This run uses the ASAP7 PDK with modified .lib files. The gates' delay, capacitance and power values were changed, so the results differ from those of the original ASAP7. The other PDK files (.lef, .gds, wire RC) are unchanged.

<file path="config.mk">
export PLATFORM = asap7
export DESIGN_NAME = sys_cntr_rx
export DESIGN_NICKNAME = d
export VERILOG_FILES = /design/src/rtl/sys_cntr_rx.sv
export SDC_FILE = /design/constraint.sdc
export NUM_CORES = 1
export LEC_CHECK = 0
export BUFFER_PORTS_ARGS = -buffer_cell BUFx2_ASAP7_75t_R
export CAP_MARGIN = 15
export CORE_ASPECT_RATIO = 1.2
export CORE_UTILIZATION = 56
export CORNER = TC
export CTS_CLUSTER_DIAMETER = 30
export DETAILED_ROUTE_END_ITERATION = 8
export PLACE_DENSITY = 0.83
export SKIP_LAST_GASP = 1
export SYNTH_ARGS = -nofsm -noshare
export SYNTH_HDL_FRONTEND = slang
export SYNTH_SLANG_ARGS = --single-unit
export TC_NLDM_LIB_FILES = /design/modified/asap7sc7p5t_AO_RVT_TT_nldm_211120.lib /design/modified/asap7sc7p5t_INVBUF_RVT_TT_nldm_220122.lib /design/modified/asap7sc7p5t_OA_RVT_TT_nldm_211120.lib /design/modified/asap7sc7p5t_SIMPLE_RVT_TT_nldm_211120.lib /design/modified/asap7sc7p5t_SEQ_RVT_TT_nldm_220123.lib
</file>
<file path="constraint.sdc">
# times in ps, capacitances in fF
create_clock -name CLK -period 640 [get_ports CLK]
set_input_delay 32 -clock CLK [delete_from_list [all_inputs] [get_ports CLK]]
set_output_delay 32 -clock CLK [all_outputs]
set_load 1 [all_outputs]
</file>
<file path="src/rtl/sys_cntr_rx.sv">
// sys_cntr_rx: UART command frame decoder. Turns a stream of received bytes
// into register-file write/read strobes and ALU start/clock-gate control.
// Frames: 0xAA addr data | 0xBB addr | 0xCC opA opB fun | 0xDD fun.
module sys_cntr_rx #(
    parameter int width      = 8,
    parameter int addr_width = 4
) (
    input  logic                  CLK,
    input  logic                  Reset,
    input  logic [width-1:0]      Rx_Data,
    input  logic                  Rx_Data_valid,
    input  logic                  ALU_out_valid,
    output logic                  Wr_En,
    output logic                  Rd_En,
    output logic [addr_width-1:0] Address,
    output logic [width-1:0]      Wr_Data,
    output logic                  ALU_EN,
    output logic [3:0]            ALU_FUN,
    output logic                  CLK_GATE_EN
);

    localparam logic [width-1:0] CMD_RF_WR   = width'(8'hAA);
    localparam logic [width-1:0] CMD_RF_RD   = width'(8'hBB);
    localparam logic [width-1:0] CMD_ALU_OP  = width'(8'hCC);
    localparam logic [width-1:0] CMD_ALU_NOP = width'(8'hDD);

    // 4-bit encoding leaves spare codes so an upset state is detectable
    // and steered back to IDLE by the default branch.
    typedef enum logic [3:0] {
        IDLE     = 4'd0,
        WR_ADDR  = 4'd1,
        WR_DATA  = 4'd2,
        RD_ADDR  = 4'd3,
        OP_A     = 4'd4,
        OP_B     = 4'd5,
        FUN      = 4'd6,
        ALU_WAIT = 4'd7
    } state_t;

    state_t                r_state;
    state_t                w_state_next;
    logic                  r_wr_en,   w_wr_en_next;
    logic                  r_rd_en,   w_rd_en_next;
    logic                  r_alu_en,  w_alu_en_next;
    logic                  r_gate_en, w_gate_en_next;
    logic [addr_width-1:0] r_addr,    w_addr_next;
    logic [width-1:0]      r_wr_data, w_wr_data_next;
    logic [3:0]            r_alu_fun, w_alu_fun_next;

    // Next-state and next-output decode; strobes default low so each
    // accepted byte yields exactly one pulse, data outputs hold by default.
    always_comb begin
        w_state_next   = r_state;
        w_wr_en_next   = 1'b0;
        w_rd_en_next   = 1'b0;
        w_alu_en_next  = 1'b0;
        w_gate_en_next = r_gate_en;
        w_addr_next    = r_addr;
        w_wr_data_next = r_wr_data;
        w_alu_fun_next = r_alu_fun;
        case (r_state)
            IDLE: begin
                w_gate_en_next = 1'b0;
                if (Rx_Data_valid) begin
                    if (Rx_Data == CMD_RF_WR)        w_state_next = WR_ADDR;
                    else if (Rx_Data == CMD_RF_RD)   w_state_next = RD_ADDR;
                    else if (Rx_Data == CMD_ALU_OP)  w_state_next = OP_A;
                    else if (Rx_Data == CMD_ALU_NOP) w_state_next = FUN;
                end
            end
            WR_ADDR: begin
                if (Rx_Data_valid) begin
                    w_addr_next  = Rx_Data[addr_width-1:0];
                    w_state_next = WR_DATA;
                end
            end
            WR_DATA: begin
                if (Rx_Data_valid) begin
                    w_wr_data_next = Rx_Data;
                    w_wr_en_next   = 1'b1;
                    w_state_next   = IDLE;
                end
            end
            RD_ADDR: begin
                if (Rx_Data_valid) begin
                    w_addr_next  = Rx_Data[addr_width-1:0];
                    w_rd_en_next = 1'b1;
                    w_state_next = IDLE;
                end
            end
            OP_A: begin
                if (Rx_Data_valid) begin
                    w_addr_next    = '0;
                    w_wr_data_next = Rx_Data;
                    w_wr_en_next   = 1'b1;
                    w_state_next   = OP_B;
                end
            end
            OP_B: begin
                if (Rx_Data_valid) begin
                    w_addr_next    = addr_width'(1);
                    w_wr_data_next = Rx_Data;
                    w_wr_en_next   = 1'b1;
                    w_state_next   = FUN;
                end
            end
            FUN: begin
                if (Rx_Data_valid) begin
                    w_alu_fun_next = Rx_Data[3:0];
                    w_alu_en_next  = 1'b1;
                    w_gate_en_next = 1'b1;
                    w_state_next   = ALU_WAIT;
                end
            end
            ALU_WAIT: begin
                // Bytes arriving here are dropped, even alongside the result.
                w_gate_en_next = 1'b1;
                if (ALU_out_valid) begin
                    w_gate_en_next = 1'b0;
                    w_state_next   = IDLE;
                end
            end
            default: begin
                w_state_next   = IDLE;
                w_gate_en_next = 1'b0;
            end
        endcase
    end

    // State and registered outputs; reset aborts any frame in progress.
    always_ff @(posedge CLK or posedge Reset) begin
        if (Reset) begin
            r_state   <= IDLE;
            r_wr_en   <= 1'b0;
            r_rd_en   <= 1'b0;
            r_alu_en  <= 1'b0;
            r_gate_en <= 1'b0;
            r_addr    <= '0;
            r_wr_data <= '0;
            r_alu_fun <= '0;
        end else begin
            r_state   <= w_state_next;
            r_wr_en   <= w_wr_en_next;
            r_rd_en   <= w_rd_en_next;
            r_alu_en  <= w_alu_en_next;
            r_gate_en <= w_gate_en_next;
            r_addr    <= w_addr_next;
            r_wr_data <= w_wr_data_next;
            r_alu_fun <= w_alu_fun_next;
        end
    end

    assign Wr_En       = r_wr_en;
    assign Rd_En       = r_rd_en;
    assign ALU_EN      = r_alu_en;
    assign CLK_GATE_EN = r_gate_en;
    assign Address     = r_addr;
    assign Wr_Data     = r_wr_data;
    assign ALU_FUN     = r_alu_fun;

endmodule

</file>
<file path="asap7_excerpts/config.mk">
# From asap7/config.mk (excerpt)
# A value set with ?= is a default, which the design's own settings replace.
export DONT_USE_CELLS          = *x1p*_ASAP7* *xp*_ASAP7*
export DONT_USE_CELLS          += SDF* ICG*
export PLACE_DENSITY ?= 0.60
export MIN_ROUTING_LAYER       ?= M2
export MIN_CLK_ROUTING_LAYER   ?= M4
export MAX_ROUTING_LAYER       ?= M7
</file>
<file path="asap7_excerpts/tech.lef">
# From asap7/lef/asap7_tech_1x_201209.lef (excerpt)
LAYER M1
  TYPE ROUTING ;
  DIRECTION VERTICAL ;
  PITCH 0.036 ;
  WIDTH 0.018 ;
END M1
LAYER M2
  TYPE ROUTING ;
  DIRECTION HORIZONTAL ;
  WIDTH 0.018 ;
  PITCH 0.045 0.036 ;
END M2
LAYER M3
  TYPE ROUTING ;
  DIRECTION VERTICAL ;
  PITCH 0.036 ;
  WIDTH 0.018 ;
END M3
LAYER M4
  TYPE ROUTING ;
  DIRECTION HORIZONTAL ;
  PITCH 0.048 ;
  WIDTH 0.024 ;
END M4
LAYER M5
  TYPE ROUTING ;
  DIRECTION VERTICAL ;
  PITCH 0.048 ;
  WIDTH 0.024 ;
END M5
LAYER M6
  TYPE ROUTING ;
  DIRECTION HORIZONTAL ;
  PITCH 0.064 ;
  WIDTH 0.032 ;
END M6
LAYER M7
  TYPE ROUTING ;
  DIRECTION VERTICAL ;
  PITCH 0.064 ;
  WIDTH 0.032 ;
  TYPE ROUTING ;
  DIRECTION VERTICAL ;
END M7
# From asap7/lef/asap7sc7p5t_28_R_1x_220121a.lef (excerpt)
SITE asap7sc7p5t
  CLASS CORE ;
  SIZE 0.054 BY 0.270 ;
END asap7sc7p5t
</file>
<file path="asap7_excerpts/setRC.tcl">
# From asap7/setRC.tcl (excerpt)
# kohm/um and fF/um, for estimates until the routed wires are extracted.
set_layer_rc -layer M2 -resistance 4.62311E-02 -capacitance 1.84542E-01
set_layer_rc -layer M3 -resistance 3.63251E-02 -capacitance 1.53955E-01
set_layer_rc -layer M4 -resistance 2.03083E-02 -capacitance 1.89434E-01
set_layer_rc -layer M5 -resistance 1.93005E-02 -capacitance 1.71593E-01
set_layer_rc -layer M6 -resistance 1.18619E-02 -capacitance 1.76146E-01
set_layer_rc -layer M7 -resistance 1.25311E-02 -capacitance 1.47030E-01
set_wire_rc -signal -resistance 3.23151E-02 -capacitance 1.73323E-01
set_wire_rc -clock -resistance 5.13971E-02 -capacitance 1.44549E-01
</file>
<file path="asap7_excerpts/modified/cells.lib">
/* modified .lib: these are not the original PDK's values */
/* An excerpt, not the whole library; the values are the modified ones that the flow read. Cells:
   for some kinds of gate, the type with the most instances after synthesis of run 1. It also covers
   part of the worst setup path after layout of run 1. Delay tables are given for some arcs of that
   path, cut to the rows and columns near its slews and loads. The other tables are samples, cut to
   their first index points. All files have the units and conditions of the first. Other cells,
   attributes and tables are omitted. */
/* /design/modified/asap7sc7p5t_AO_RVT_TT_nldm_211120.lib (modified) */
library (asap7sc7p5t_AO_RVT_TT_nldm_211120) {
  delay_model : table_lookup;
  capacitive_load_unit (1,ff);
  leakage_power_unit : "1pW";
  time_unit : "1ps";
  voltage_unit : "1V";
  nom_voltage : 0.7;
  lu_table_template (delay_template_7x7_x1) {
    variable_1 : input_net_transition;
    variable_2 : total_output_net_capacitance;
  }
  cell (AO21x1_ASAP7_75t_R) {
    area : 0.08748;
    leakage_power () {
      value : 105.56;
    }
    pin (Y) {
      direction : output;
      function : "(A1 * A2) + (B)";
      timing () {
        related_pin : "A1";
        timing_sense : positive_unate;
        timing_type : combinational;
        cell_fall (delay_template_7x7_x1) {
          index_1 ("10, 20");
          index_2 ("5.76, 11.52");
          values ( \
            "61.4686, 90.9826", \
            "66.598, 96.0915" \
          );
        }
      }
    }
    pin (A1) {
      direction : input;
      capacitance : 0.489302;
      rise_capacitance : 0.489302;
      fall_capacitance : 0.481782;
    }
    pin (A2) {
      direction : input;
      capacitance : 0.501618;
      rise_capacitance : 0.501618;
      fall_capacitance : 0.501257;
    }
    pin (B) {
      direction : input;
      capacitance : 0.502249;
      rise_capacitance : 0.496769;
      fall_capacitance : 0.502249;
    }
  }
}
/* /design/modified/asap7sc7p5t_INVBUF_RVT_TT_nldm_220122.lib (modified) */
library (asap7sc7p5t_INVBUF_RVT_TT_nldm_211120) {
  lu_table_template (delay_template_7x7_x1) {
    variable_1 : input_net_transition;
    variable_2 : total_output_net_capacitance;
  }
  power_lut_template (power_template_7x7_x1) {
    variable_1 : input_transition_time;
    variable_2 : total_output_net_capacitance;
  }
  cell (BUFx2_ASAP7_75t_R) {
    area : 0.0729;
    leakage_power () {
      value : 90.0412;
    }
    pin (Y) {
      direction : output;
      function : "A";
      timing () {
        related_pin : "A";
        timing_sense : positive_unate;
        timing_type : combinational;
        cell_rise (delay_template_7x7_x1) {
          index_1 ("5, 10");
          index_2 ("1.44, 2.88");
          values ( \
            "24.3375, 29.1025", \
            "26.8922, 31.5571" \
          );
        }
      }
    }
    pin (A) {
      direction : input;
      capacitance : 0.678534;
      rise_capacitance : 0.678534;
      fall_capacitance : 0.678472;
    }
  }
  cell (INVx1_ASAP7_75t_R) {
    area : 0.04374;
    leakage_power () {
      value : 27.1142;
    }
    pin (Y) {
      direction : output;
      function : "!A";
      internal_power () {
        related_pin : "A";
        rise_power (power_template_7x7_x1) {
          index_1 ("5, 10");
          index_2 ("0.72, 1.44, 2.88");
          values ( \
            "0.0996923, 0.102301, 0.104063", \
            "0.0953143, 0.0977752, 0.0985287" \
          );
        }
      }
    }
    pin (A) {
      direction : input;
      capacitance : 0.539337;
      rise_capacitance : 0.539337;
      fall_capacitance : 0.539093;
    }
  }
  cell (INVx4_ASAP7_75t_R) {
    area : 0.08748;
    pin (Y) {
      direction : output;
      function : "!A";
      timing () {
        related_pin : "A";
        timing_sense : negative_unate;
        timing_type : combinational;
        cell_rise (delay_template_7x7_x1) {
          index_1 ("80, 160");
          index_2 ("5.76, 11.52");
          values ( \
            "37.6986, 52.7651", \
            "51.3288, 72.2994" \
          );
        }
      }
    }
    pin (A) {
      direction : input;
      capacitance : 2.03271;
      rise_capacitance : 2.03241;
      fall_capacitance : 2.03271;
    }
  }
}
/* /design/modified/asap7sc7p5t_OA_RVT_TT_nldm_211120.lib (modified) */
library (asap7sc7p5t_OA_RVT_TT_nldm_211120) {
  lu_table_template (delay_template_7x7_x1) {
    variable_1 : input_net_transition;
    variable_2 : total_output_net_capacitance;
  }
  power_lut_template (power_template_7x7_x1) {
    variable_1 : input_transition_time;
    variable_2 : total_output_net_capacitance;
  }
  cell (OA21x2_ASAP7_75t_R) {
    area : 0.10206;
    leakage_power () {
      value : 104.915;
    }
    pin (Y) {
      direction : output;
      function : "(A1 * B) + (A2 * B)";
      timing () {
        related_pin : "A2";
        timing_sense : positive_unate;
        timing_type : combinational;
        cell_rise (delay_template_7x7_x1) {
          index_1 ("40, 80, 160");
          index_2 ("1.44, 2.88, 5.76");
          values ( \
            "40.509, 45.5074, 54.0207", \
            "49.9041, 54.9406, 63.5224", \
            "62.5077, 67.8244, 76.572" \
          );
        }
      }
      internal_power () {
        related_pin : "B";
        when : "(!A1 * A2)";
        rise_power (power_template_7x7_x1) {
          index_1 ("5, 10");
          index_2 ("1.44, 2.88");
          values ( \
            "0.113277, 0.118751", \
            "0.110862, 0.116171" \
          );
        }
      }
    }
    pin (A1) {
      direction : input;
      capacitance : 0.521403;
      rise_capacitance : 0.514316;
      fall_capacitance : 0.521403;
    }
    pin (A2) {
      direction : input;
      capacitance : 0.549798;
      rise_capacitance : 0.548889;
      fall_capacitance : 0.549798;
    }
    pin (B) {
      direction : input;
      capacitance : 0.538295;
      rise_capacitance : 0.538295;
      fall_capacitance : 0.531204;
    }
  }
}
/* /design/modified/asap7sc7p5t_SIMPLE_RVT_TT_nldm_211120.lib (modified) */
library (asap7sc7p5t_SIMPLE_RVT_TT_nldm_211120) {
  lu_table_template (delay_template_7x7_x1) {
    variable_1 : input_net_transition;
    variable_2 : total_output_net_capacitance;
  }
  cell (AND3x1_ASAP7_75t_R) {
    area : 0.08748;
    leakage_power () {
      value : 91.6916;
    }
    pin (Y) {
      direction : output;
      function : "(A * B * C)";
      timing () {
        related_pin : "A";
        timing_sense : positive_unate;
        timing_type : combinational;
        cell_rise (delay_template_7x7_x1) {
          index_1 ("5, 10, 20");
          index_2 ("0.72, 1.44, 2.88");
          values ( \
            "28.9122, 33.905, 42.4435", \
            "30.6227, 35.6779, 44.1184", \
            "34.4059, 39.3158, 47.8394" \
          );
        }
      }
    }
    pin (A) {
      direction : input;
      capacitance : 0.507189;
      rise_capacitance : 0.506628;
      fall_capacitance : 0.507189;
    }
    pin (B) {
      direction : input;
      capacitance : 0.475593;
      rise_capacitance : 0.475593;
      fall_capacitance : 0.465347;
    }
    pin (C) {
      direction : input;
      capacitance : 0.474969;
      rise_capacitance : 0.474969;
      fall_capacitance : 0.463778;
    }
  }
  cell (NAND2x1_ASAP7_75t_R) {
    area : 0.08748;
    leakage_power () {
      value : 90.3231;
    }
    pin (Y) {
      direction : output;
      function : "(!A) + (!B)";
      timing () {
        related_pin : "A";
        timing_sense : negative_unate;
        timing_type : combinational;
        cell_rise (delay_template_7x7_x1) {
          index_1 ("5, 10");
          index_2 ("0.72, 1.44, 2.88");
          values ( \
            "10.896, 14.0084, 20.0789", \
            "12.6971, 15.9117, 21.962" \
          );
        }
      }
    }
    pin (A) {
      direction : input;
      capacitance : 0.960478;
      rise_capacitance : 0.960478;
      fall_capacitance : 0.925352;
    }
    pin (B) {
      direction : input;
      capacitance : 0.960621;
      rise_capacitance : 0.959178;
      fall_capacitance : 0.960621;
    }
  }
  cell (NOR2x1_ASAP7_75t_R) {
    area : 0.08748;
    leakage_power () {
      value : 42.6727;
    }
    pin (Y) {
      direction : output;
      function : "(!A * !B)";
      timing () {
        related_pin : "A";
        timing_sense : negative_unate;
        timing_type : combinational;
        cell_rise (delay_template_7x7_x1) {
          index_1 ("5, 10, 20");
          index_2 ("0.72, 1.44, 2.88");
          values ( \
            "9.02126, 11.7484, 17.1208", \
            "10.4828, 13.2314, 18.6318", \
            "12.8032, 15.8618, 21.2911" \
          );
        }
      }
    }
    pin (A) {
      direction : input;
      capacitance : 1.1015;
      rise_capacitance : 1.06012;
      fall_capacitance : 1.1015;
    }
    pin (B) {
      direction : input;
      capacitance : 1.1189;
      rise_capacitance : 1.1189;
      fall_capacitance : 1.11618;
    }
  }
  cell (OR2x2_ASAP7_75t_R) {
    area : 0.08748;
    leakage_power () {
      value : 69.0856;
    }
    pin (Y) {
      direction : output;
      function : "(A) + (B)";
    }
    pin (A) {
      direction : input;
      capacitance : 0.486448;
      rise_capacitance : 0.47564;
      fall_capacitance : 0.486448;
    }
    pin (B) {
      direction : input;
      capacitance : 0.499933;
      rise_capacitance : 0.499933;
      fall_capacitance : 0.498777;
    }
  }
  cell (OR3x1_ASAP7_75t_R) {
    area : 0.08748;
    pin (Y) {
      direction : output;
      function : "(A) + (B) + (C)";
      timing () {
        related_pin : "B";
        timing_sense : positive_unate;
        timing_type : combinational;
        cell_fall (delay_template_7x7_x1) {
          index_1 ("20, 40, 80, 160");
          index_2 ("0.72, 1.44, 2.88");
          values ( \
            "33.4434, 37.3175, 43.7266", \
            "38.2821, 42.2034, 48.6651", \
            "45.5664, 49.6878, 56.3766", \
            "56.3813, 60.7878, 67.7975" \
          );
        }
      }
    }
    pin (A) {
      direction : input;
      capacitance : 0.567849;
      rise_capacitance : 0.567849;
      fall_capacitance : 0.565836;
    }
    pin (B) {
      direction : input;
      capacitance : 0.53094;
      rise_capacitance : 0.520073;
      fall_capacitance : 0.53094;
    }
    pin (C) {
      direction : input;
      capacitance : 0.531214;
      rise_capacitance : 0.519334;
      fall_capacitance : 0.531214;
    }
  }
  cell (TIEHIx1_ASAP7_75t_R) {
    area : 0.04374;
    leakage_power () {
      value : 0.42088;
    }
    pin (H) {
      direction : output;
      function : "1";
    }
  }
  cell (XNOR2x2_ASAP7_75t_R) {
    area : 0.16038;
    leakage_power () {
      value : 208.153;
    }
    pin (Y) {
      direction : output;
      function : "(A * B) + (!A * !B)";
      timing () {
        related_pin : "A";
        timing_sense : positive_unate;
        timing_type : combinational;
        when : "B";
        cell_rise (delay_template_7x7_x1) {
          index_1 ("5, 10");
          index_2 ("1.44, 2.88, 5.76");
          values ( \
            "19.4394, 22.72, 28.354", \
            "20.4643, 23.7446, 29.3796" \
          );
        }
      }
    }
    pin (A) {
      direction : input;
      capacitance : 1.04074;
      rise_capacitance : 1.03618;
      fall_capacitance : 1.04074;
    }
    pin (B) {
      direction : input;
      capacitance : 1.00617;
      rise_capacitance : 1.00617;
      fall_capacitance : 0.894274;
    }
  }
}
/* /design/modified/asap7sc7p5t_SEQ_RVT_TT_nldm_220123.lib (modified) */
library (asap7sc7p5t_SEQ_RVT_TT_nldm_220123) {
  lu_table_template (delay_template_7x7) {
    variable_1 : input_net_transition;
    variable_2 : total_output_net_capacitance;
  }
  power_lut_template (passive_power_template_7x1) {
    variable_1 : input_transition_time;
  }
  cell (DFFASRHQNx1_ASAP7_75t_R) {
    area : 0.37908;
    leakage_power () {
      value : 141.392;
    }
    pin (QN) {
      direction : output;
      function : "IQN";
      timing () {
        related_pin : "CLK";
        timing_sense : non_unate;
        timing_type : rising_edge;
        cell_rise (delay_template_7x7) {
          index_1 ("40, 80");
          index_2 ("2.88, 5.76, 11.52, 23.04");
          values ( \
            "93.8283, 111.321, 141.422, 198.467", \
            "103.627, 121.12, 151.243, 208.251" \
          );
        }
      }
    }
    pin (CLK) {
      direction : input;
      capacitance : 0.578624;
      rise_capacitance : 0.578624;
      fall_capacitance : 0.57637;
      internal_power () {
        when : "(!D * !RESETN * !SETN * !QN)";
        rise_power (passive_power_template_7x1) {
          index_1 ("5, 10");
          values ( \
            "0.309736, 0.306365" \
          );
        }
      }
    }
    pin (D) {
      direction : input;
      capacitance : 0.702099;
      rise_capacitance : 0.702099;
      fall_capacitance : 0.698444;
    }
    pin (RESETN) {
      direction : input;
      capacitance : 0.924737;
      rise_capacitance : 0.924737;
      fall_capacitance : 0.921655;
    }
    pin (SETN) {
      direction : input;
      capacitance : 1.34931;
      rise_capacitance : 1.34655;
      fall_capacitance : 1.34931;
    }
    ff (IQN,IQNN) {
      clear : "!SETN";
      clocked_on : "CLK";
      next_state : "!D";
      preset : "!RESETN";
    }
  }
}
</file>
The following results are with the modified .lib, not the original.
# Cells and area after synthesis of run 1, for the excerpt's cell types
# cell count total_area_um2
set synth_cell_usage {}
lappend synth_cell_usage {INVx1 31 1.356}
lappend synth_cell_usage {DFFASRHQNx1 23 8.719}
lappend synth_cell_usage {OA21x2 14 1.429}
lappend synth_cell_usage {NAND2x1 10 0.875}
lappend synth_cell_usage {OR2x2 10 0.875}
lappend synth_cell_usage {AO21x1 9 0.787}
lappend synth_cell_usage {AND3x1 5 0.437}
lappend synth_cell_usage {BUFx2 4 0.292}
lappend synth_cell_usage {NOR2x1 3 0.262}
lappend synth_cell_usage {OR3x1 3 0.262}
lappend synth_cell_usage {XNOR2x2 1 0.160}
lappend synth_cell_usage {INVx4 1 0.087}
lappend synth_cell_usage {TIEHIx1 1 0.044}
lappend synth_cell_usage {{other types (15)} 21 2.829}
lappend synth_cell_usage {{all cells} 136 18.415}

# Slew, load and delay along the final worst setup path of run 1
# With extracted wires. A load is pins plus wire; the timer also models wire resistance, so a delay can differ from the table's value at that load.
dict set report layout_path_start {
  path_type {register to register}
  launch_clk_at_ps 78.2
}
# cell pins edges wire_delay_in_ps in_slew_ps fanout output_load_fF arc_delay_ps
set layout_arcs {}
lappend layout_arcs {DFFASRHQNx1 {CLK to QN} {rise to rise} 0.0 68.4 15 11.21 146.2}
lappend layout_arcs {INVx1 {A to Y} {rise to fall} 1.2 140.3 6 3.69 64.4}
lappend layout_arcs {OR3x1 {B to Y} {fall to fall} 0.1 78.0 1 0.54 44.2}
lappend layout_arcs {AO21x1 {A1 to Y} {fall to fall} 0.0 13.6 9 7.32 70.9}
lappend layout_arcs {INVx4 {A to Y} {fall to rise} 0.5 88.2 9 6.67 41.1}
lappend layout_arcs {OA21x2 {A2 to Y} {rise to rise} 1.4 50.4 1 0.84 40.8}
dict set report layout_path_end {
  t_arrival_ps 489.1
  required_time_ps 699.3
  path_slack_ps 210.1
}

The following results are with the modified .lib, not the original.
==> reports/results.txt, run 1 <==
maximum root-to-sink buffer count: 2
synthesized instance count: 136
total of flip-flops plus latches after synthesis: 23
hold wc startpoint: Rx_Data[2]
Slew HR: 51.7%
M4 Usage GRT: 2.49%
Sink Count: 23
max incr delay on CP: 146 ps
H-tree levels: 1
WP buf/inv: 2
Post-Synthesis Cell Area: 18.4 um^2
die width: 7.23 um
Fillers: 160
Area Overhead vs Synth: 29.0%
Worst Setup SP: r_state[0]
Final Max Slew Viols: 0
TritonRoute pass-1 iters: 2
clock skew: 7.62 ps
clock-pin transition on the worst setup and hold timing paths: 69 ps
synth cell count leaders: INVx1, DFFASRHQNx1, OA21x2
Area after DPL: 22.5 um^2
Tmin final: 430 ps
ANT nets after route: 0
RSZ-0062 raised after global routing: no
DRC: 0
Final GP Congestion: 0.539
Starting Density: 59.8%
Distinct cells, synth: 28
GRT Resource Usage Total: 7.52%
fin nets: 211
Hold Path Cell Cnt: 3
commonest register cell after synthesis: DFFASRHQNx1
M3 usage: 16.1%
largest net degree at the start of global routing: 24
core area: 30.8 um^2
cells on worst reg2reg path: 5
total CTS buffers: 3
CTS root buffer: BUFx2
Final Hold Vio Count: 0
CP endpoint kind: register
status: complete, no violations
setup-violating endpoint count in the final report: 0
period utilization: 67.2%
ANT cells: 0
FF/Latch Area: 8.72 um^2
Synth top area share: 47.3%
fmax: 2.33 GHz
Die Y: 8.28 um
first-pass GRT wire length: 572 um
final setup TNS: 0 ps
grt ovf: 0
routed len/inst: 1.45 um
dominant cell type by area after synthesis: DFFASRHQNx1
Top delay family on crit path: flip-flops
Finished Cell Area: 23.8 um^2
worst vdd ir: 5.75 mV
Synth Warn #: 1
DP Wirelength: 264 um
GR Layer Usage M2: 14.7%
Synth async-reset ratio: 100%
CP Data Arrival Time: 489 ps
type of the worst setup path: reg2reg
Vias/cell: 5.61
Seq/Total Area, Yosys: 47.3%
vias in the first global route: 1,340
total number of vias: 1,357
CTS tree: built
clock latency on the worst-skew pair: 79 ps
Worst path slowest cell: DFFASRHQNx1
Routed WL: 351 um
die footprint: 59.9 um^2
FF-to-FF Start: r_state[0]
CP Data Required Time: 699 ps
Tightest Pin Transition: 155 ps
num rows: 22
critical path cell sequence: INVx1, OR3x1, AO21x1, INVx4, OA21x2
share of layout cells above drive strength 1: 40.9%
grt peak-use layer: M3
PortBufs: 31
multi-input logic area: 7.68 um^2
Mapped Avg Cell Area: 0.135 um^2
max-cap viol count: 0
count leader, synth: INVx1
CP max FO: 15
DRT iter0 DRCs: 25
Synth area leaders: DFFASRHQNx1, OA21x2, INVx1
leakage: 9.73 nW
Crit path depth: 5
Hold Crit Class: in2reg
I/O pins: 32
Critical Path Start Type: register
Power Density: 9220 nW/um^2
[per-stage QoR]
stage | setup WS, ps | util [%] | hold slack [ps] | std cells | total power, mW
floorplan | 297 | - | 47.9 | 158 | 0.170
global placement | 231 | 73.0 | 81.7 | 228 | 0.189
detailed placement | 225 | 73.0 | 81.0 | 228 | 0.191
CTS | 210 | 77.1 | 5.86 | 242 | 0.220
global route | 189 | 77.1 | 5.52 | 242 | 0.227
finish | 210 | 77.1 | 7.74 | 242 | 0.219
[layer usage]
metal | vias to the layer above | routed length (um)
M5 | 0 | 17
M7 | - | 0
M6 | 0 | 0
M4 | 20 | 41
M1 | 536 | -
M3 | 85 | 185
M2 | 716 | 106
[registers in the layout (all words and copies together) (netlist names)]
name and flops:
Wr_En 1, r_state 3, Wr_Data 8, Rd_En 1
Address 4, ALU_FUN 4, CLK_GATE_EN 1, ALU_EN 1
[power by group]
group          internal (mW)  switching [mW]  total [mW]
Clock                 0.0125          0.0163      0.0288
Sequential            0.0788          0.0171      0.0959
Combinational         0.0455          0.0487      0.0942
[final timing paths]
path | endpoint | slack [ps]
hold / removal | ALU_FUN[2] | 8
setup / recovery | Wr_Data[0] | 210
min in group asynchronous | Address[1] | 16
setup reg to reg | Wr_Data[0] | 210
max in group asynchronous | ALU_EN | 587
hold reg to reg | ALU_FUN[3] | 86
[cells in the final DEF, fill, tap and decap left out]
master / count
AO22x1: 3
TIEHIx1: 23
INVx4: 1
NAND2x1: 10
AO21x1: 9
AND5x1: 2
DFFASRHQNx1: 23
OA21x2: 14
OR4x1: 1
AO21x2: 1
AND3x1: 5
AND2x2: 1
NOR3x1: 1
XNOR2x2: 1
BUFx3: 1
BUFx2: 44
NAND3x1: 1
AOI21x1: 2
NOR2x1: 3
OA211x2: 3
INVx1: 31
BUFx16f: 1
OR3x1: 3
OA31x2: 1
AO22x2: 1
AO222x2: 1
OR2x2: 10
OA221x2: 1
[worst reg2reg max path, stage delays in order, from the launching register on]
cell and delay (ps):
DFFASRHQNx1 146, INVx1 66, OR3x1 44, AO21x1 71
INVx4 42, OA21x2 42
[cells by family (layout without fill, tap and decap cells)]
family          count (synthesis)  count (layout)  synth area share, %
xor+xnor                        1               1                0.871
simple gates                   37              37                 18.8
flops                          23              23                 47.3
compound gates                 36              36                 22.1
buf+inv                        38              78                 10.7
other cells                     1              23                0.238
[layout make-up]
class / instances / area share [%]
Tie cell: 23 / 4.24
Clock buffer: 4 / 2.27
Multi-Input combinational cell: 74 / 32.4
Sequential cell: 23 / 36.7
Tap cell: 44 / 5.40
Timing Repair Buffer: 42 / 13.0
Inverter: 32 / 6.08
[timing repair]
item,in CTS,in global routing
setup buffers,0,0
gates resized for setup,0,0
hold buffers,10,0
endpoints found under the hold margin,37,0
endpoints found under the setup margin,0,0
No activity file was read; power rests on OpenSTA's default activity.
==> run 2, diff against run 1 <==
CORE_UTILIZATION = 54   (was 56)
PLACE_DENSITY = 0.8   (was 0.83)
clock period = 420 ps   (was 640 ps; I/O delays follow)
The following results are with the modified .lib, not the original.
==> run 2 against run 1 <==
Net effect: worst setup slack worse by 170 ps; largest power group is now combinational cells; register-to-register slack got worse by 170 ps; clock skew shrank 0.48 ps; global-route usage decreased by 0.18 points; maximum frequency grew 13%; power rose by 48%; critical endpoint unchanged; critical path depth unchanged; first-iteration DRC count is 4.0% lower; wire length decreased by 5.4%.
==> reports/results.txt, run 2 (same netlist as run 1, synthesis figures left out) <==
routed len/inst: 1.32 um (-8.8%)
grt ovf: 0 (unchanged)
Routed WL: 332 um (-5.4%)
Area after DPL: 22.9 um^2 (+1.8%)
Area Overhead vs Synth: 30.9%
Power Density: 13,400 nW/um^2 (+45%)
fin nets: 218 (+3.3%)
GRT Resource Usage Total: 7.34% (-0.18 points)
max incr delay on CP: 129 ps (-17 ps)
maximum root-to-sink buffer count: 2 (unchanged)
worst vdd ir: 9.08 mV (+58%)
DRC: 0 (unchanged)
first-pass GRT wire length: 579 um (+1.2%)
Final Power: 323 uW (+48%)
RSZ-0062 raised after global routing: no
Worst path slowest cell: DFFASRHQNx1
Die Y: 8.40 um (+1.4%)
most common cell after layout, fill and taps aside: BUFx2
CP max FO: 10 (-5)
share of layout cells above drive strength 1: 42.4% (+1.5 points)
total CTS buffers: 3 (unchanged)
DP Wirelength: 273 um (+3.6%)
max-cap viol count: 0 (unchanged)
ANT nets after route: 0 (unchanged)
Final Hold Vio Count: 0 (unchanged)
Hold Crit Class: in2reg
Final GP Congestion: 0.485 (-10%)
max reg flops: 8 (unchanged)
Final Max Slew Viols: 0 (unchanged)
leakage: 9.84 nW (+1.1%)
setup-violating endpoint count in the final report: 0 (unchanged)
Starting Density: 56.0% (-3.8 points)
I/O pins: 32 (unchanged)
DRT iter0 DRCs: 24 (-4.0%)
num rows: 23 (+4.5%)
die footprint: 61.5 um^2 (+2.7%)
clock skew: 7.14 ps (-0.477 ps)
number of gates resized after cts: 0 (unchanged)
status: complete, no violations
CP endpoint kind: register
most frequent cells in the layout: BUFx2, INVx1, DFFASRHQNx1, TIEHIx1, OA21x2
clock-pin transition on the worst setup and hold timing paths: 61 ps (-8 ps)
clock latency on the worst-skew pair: 75 ps (-4 ps)
Sink Count: 23 (unchanged)
CTS tree: built
H-tree levels: 1 (unchanged)
worst setup margin: 39.0 ps (-171 ps)
core area: 32.9 um^2 (+6.7%)
largest net degree at the start of global routing: 13 (-46%)
CP Data Arrival Time: 436 ps (-53 ps)
Finished Cell Area: 24.1 um^2 (+1.5%)
Vias/cell: 5.51 (-1.7%)
period utilization: 90.7% (+24 points)
Slew HR: 47.4% (-4.3 points)
PortBufs: 31 (unchanged)
CP Data Required Time: 475 ps (-224 ps)
critical path cell sequence: INVx1, OR3x1, AO21x1, INVx4, OA21x2
final hold slack: 3.52 ps (-4.22 ps)
Tmin final: 381 ps (-48.9 ps)
type of the worst setup path: reg2reg
Tightest Pin Transition: 168 ps (+13.7 ps)
Place WS: 46.2 ps (-179 ps)
die width: 7.33 um (+1.3%)
final setup TNS: 0 ps (unchanged)
ANT cells: 0 (unchanged)
Critical Path Start Type: register
TritonRoute pass-1 iters: 3 (+1)
total number of vias: 1,384 (+2.0%)
vias in the first global route: 1,333 (-0.52%)
CTS root buffer: BUFx2
fmax: 2.62 GHz (+13%)
[run 2: cell types whose count changed in the layout (fill, tap and decap cells not counted), sizes merged]
cell,change
INV,+1
BUF,+6
[run 2: through the flow]
step	util, %	std cells
3_3_place_gp	69.7	234
4_1_cts	73.1	250
6_report	73.3	251
3_5_place_dp	69.7	234
2_1_floorplan	-	158
5_1_grt	73.3	251
[run 2: worst max-delay path, delay by kind of cell, from the launching register on]
kind / cells / cell delay, ps
AO/OA/AOI/OAI: 2 / 107
AND/OR/NAND/NOR: 1 / 40
flip-flops: 1 / 129
buffers and inverters: 2 / 85
[run 2: layout make-up]
cell class,instances,area (um^2)
tap,46,1.34
clock buffer,3,0.219
inverter,32,1.44
timing repair buffer,49,3.65
fill,165,8.76
sequential,23,8.72
tie,23,1.01
multi-input combinational,74,7.68
clock inverter,1,0.0437
[run 2: timing repair]
| item | CTS | global route |
|---|---|---|
| endpoints found under the hold margin | 25 | 1 |
| setup buffers | 0 | 0 |
| hold buffers | 12 | 1 |
[run 2: path summary, 6_finish.rpt]
path                            start         end  slack, ps  cells after the start
max                        r_state[2]  Wr_Data[0]         39                      5
min in group asynchronous       Reset  ALU_FUN[0]         28                      4
max reg2reg                r_state[2]  Wr_Data[0]         39                      5
min reg2reg                ALU_FUN[1]  ALU_FUN[1]         85                      2
max in group asynchronous       Reset  Wr_Data[5]        265                      5
min                        Rx_Data[2]  ALU_FUN[2]          4                      3
[run 2: per-layer routing]
| layer | GRT usage (%) | vias to the layer above | share of wire (%) | wire length [um] |
|---|---|---|---|---|
| M2 | 15.7 | 734 | 34 | 112 |
| M5 | 3.14 | 0 | 5.7 | 19 |
| M6 | 0 | 0 | 0 | 0 |
| M1 | - | 550 | - | - |
| M3 | 15.0 | 78 | 51 | 168 |
| M4 | 2.03 | 22 | 9.6 | 32 |
| M7 | 0 | - | 0 | 0 |
[run 2: where the power goes]
part | switching [mW] | internal [mW]
clock | 0.0217 | 0.00636
sequential | 0.0221 | 0.120
combinational | 0.0787 | 0.0742
==> run 3, diff against run 2 <==
CORE_ASPECT_RATIO = 0.6   (was 1.2)
CORE_MARGIN = 2   (was unset)
clock period = 361 ps   (was 420 ps; I/O delays follow)
The following results are with the modified .lib, not the original.
==> run 3 against run 2 <==
Net effect: the run now ends with setup timing unresolved; non-clock buffer count increased by 13; maximum frequency grew 1.9%; count of clock-buffer cells in the layout is the same; die area increased by 60%; wire length rose by 25%; final cell count is the same; sequential power is 13% higher; sequential cell count did not move; clock skew decreased by 0.13 ps; first-iteration DRC count down 79%; combinational power rose by 38%; via count up 12%; critical endpoint is now r_state[1]; largest power group unchanged.
==> reports/results.txt, run 3 (same netlist as run 1, synthesis figures left out) <==
sequential power share: 39.4% (-4.6 points)
leakage: 11.0 nW (+12%)
Comb power frac: 51.8% (+4.5 points)
setup-violating endpoint count in the final report: 2 (+2)
Fillers: 156 (-5.5%)
CP Data Arrival Time: 434 ps (-2 ps)
Area Overhead vs Synth: 35.6%
max-cap viol count: 0 (unchanged)
worst vdd ir: 3.76 mV (-59%)
TritonRoute pass-1 iters: 2 (-1)
clock-pin transition on the worst setup and hold timing paths: 69 ps (+8 ps)
clock latency on the worst-skew pair: 77 ps (+2 ps)
routed len/inst: 1.66 um (+25%)
num rows: 16 (-30%)
Critical Path Start Type: register
share of layout cells above drive strength 1: 46.6% (+4.1 points)
max reg flops: 8 (unchanged)
CP Data Required Time: 421 ps (-54 ps)
maximum root-to-sink buffer count: 2 (unchanged)
ANT nets after route: 0 (unchanged)
Internal: 250 uW (+24%)
Reg2Reg Capture Point: r_state[1]
Tmin final: 374 ps (-7.21 ps)
r2r setup slk: -13 ps (-52 ps)
largest net degree at the start of global routing: 24 (+11)
switching power: 158 uW (+29%)
DP Wirelength: 307 um (+12%)
Starting Density: 57.2% (+1.2 points)
final setup TNS: -24.2 ps (-24.2 ps)
Area after DPL: 22.8 um^2 (-0.25%)
grt ovf: 0 (unchanged)
core area: 32.2 um^2 (-2.0%)
Hold Crit Class: in2async
die width: 11.5 um (+57%)
I/O pins: 32 (unchanged)
M3 WL: 189 um (+13%)
Slew HR: 64.2% (+17 points)
critical path cell sequence: BUFx3, NAND3x1, OA221x2, OA31x2, OA211x2, AOI21x1
Worst path slowest cell: DFFASRHQNx1
Clk network pwr share: 8.8% (about the same)
Die Y: 8.52 um (+1.5%)
sw frac: 38.7% (+0.79 points)
fmax: 2.68 GHz (+1.9%)
CP max FO: 6 (-4)
H-tree levels: 1 (unchanged)
CP endpoint kind: register
Vias/cell: 6.16 (+12%)
failing checks: setup timing
DRC: 0 (unchanged)
Sink Count: 23 (unchanged)
Final Hold Vio Count: 0 (unchanged)
most frequent cells in the layout: BUFx2, INVx1, DFFASRHQNx1, TIEHIx1
clock skew: 7.01 ps (-0.130 ps)
Finished Cell Area: 25.0 um^2 (+3.6%)
RSZ-0062 raised after global routing: yes
M2 Wirelength: 156 um (+39%)
status: finished, violations left
Final Max Slew Viols: 0 (unchanged)
Tightest Pin Transition: 115 ps (-53.7 ps)
M4 wire len: 53 um (+66%)
PortBufs: 31 (unchanged)
type of the worst setup path: reg2reg
vias in the first global route: 1,357 (+1.8%)
DRT iter0 DRCs: 5 (-79%)
Routed WL: 416 um (+25%)
CTS tree: built
most common cell after layout, fill and taps aside: BUFx2
worst setup margin: -12.8 ps (-51.8 ps)
first-pass GRT wire length: 658 um (+14%)
GRT Resource Usage Total: 5.22% (-2.1 points)
max incr delay on CP: 115 ps (-14 ps)
period utilization: 104% (+13 points)
total number of vias: 1,545 (+12%)
ANT cells: 0 (unchanged)
cells on worst reg2reg path: 6 (+1)
total CTS buffers: 3 (unchanged)
fin nets: 232 (+6.4%)
FF-to-FF Start: r_state[2]
CTS root buffer: BUFx2
Power Density: 16,300 nW/um^2 (+22%)
Final GP Congestion: 0.557 (+15%)
die footprint: 98.3 um^2 (+60%)
## run 3: per-layer routing
layer	track usage (%)	share of wire (%)
M2	11.6	38
M3	10.0	45
M5	1.29	3.8
M6	0	0
M7	0	0
M4	2.51	13
## run 3: worst max-delay path, delay by kind of cell (launching register included)
kind                   cells  cell delay (ps)
buffers and inverters      1               48
AND/OR/NAND/NOR            1               15
flip-flops                 1              115
AO/OA/AOI/OAI              4              178
## run 3: worst max-delay path by stage
stage | end | from | slack [ps] | cells past startpoint
detailed placement | Wr_Data[6] | r_state[1] | -7 | 5
floorplan | r_state[1] | r_state[2] | 18 | 6
CTS | r_state[1] | r_state[0] | -8 | 5
finish | r_state[1] | r_state[2] | -13 | 6
global route | r_state[1] | r_state[2] | -18 | 6
global placement | r_state[1] | r_state[0] | 2 | 5
## run 3: area by class of cell
type | count | area [um^2] | share of cell area (%)
Sequential cell | 23 | 8.72 | 34.9
Multi-Input combinational cell | 75 | 7.79 | 31.2
Timing Repair Buffer | 62 | 4.80 | 19.2
Inverter | 32 | 1.44 | 5.78
Tie cell | 23 | 1.01 | 4.03
Tap cell | 32 | 0.933 | 3.74
Clock buffer | 3 | 0.219 | 0.876
Clock inverter | 1 | 0.0729 | 0.292
## run 3: timing repair
item / in CTS / in global routing
resized for setup: 1 / 0
cloned: 0 / 1
setup buffers: 6 / 1
hold buffers: 16 / 0
pin swaps: 2 / 1
endpoints found under the setup margin: 9 / 5
endpoints found under the hold margin: 37 / 0
## run 3: power groups by stage
stage | sequential [mW] | clock (mW) | combinational (mW)
after floorplan | 0.159 | 0 | 0.142
after global placement | 0.165 | 0 | 0.186
after detailed placement | 0.166 | 0 | 0.190
after CTS | 0.161 | 0.0361 | 0.208
after global routing | 0.163 | 0.0382 | 0.221
final | 0.161 | 0.0359 | 0.211
## run 3: per-stage QoR
step | cells | hold WS (ps) | power (mW) | utilization (%) | setup slack (ps)
after floorplan | 158 | 33.9 | 0.301 | - | 18.2
after global placement | 224 | 66.7 | 0.351 | 70.9 | 1.69
after detailed placement | 224 | 66.4 | 0.355 | 70.9 | -7.49
after CTS | 250 | 3.11 | 0.405 | 77.3 | -8.35
after global routing | 251 | 2.28 | 0.422 | 77.6 | -18.4
final | 251 | 1.22 | 0.407 | 77.6 | -12.8
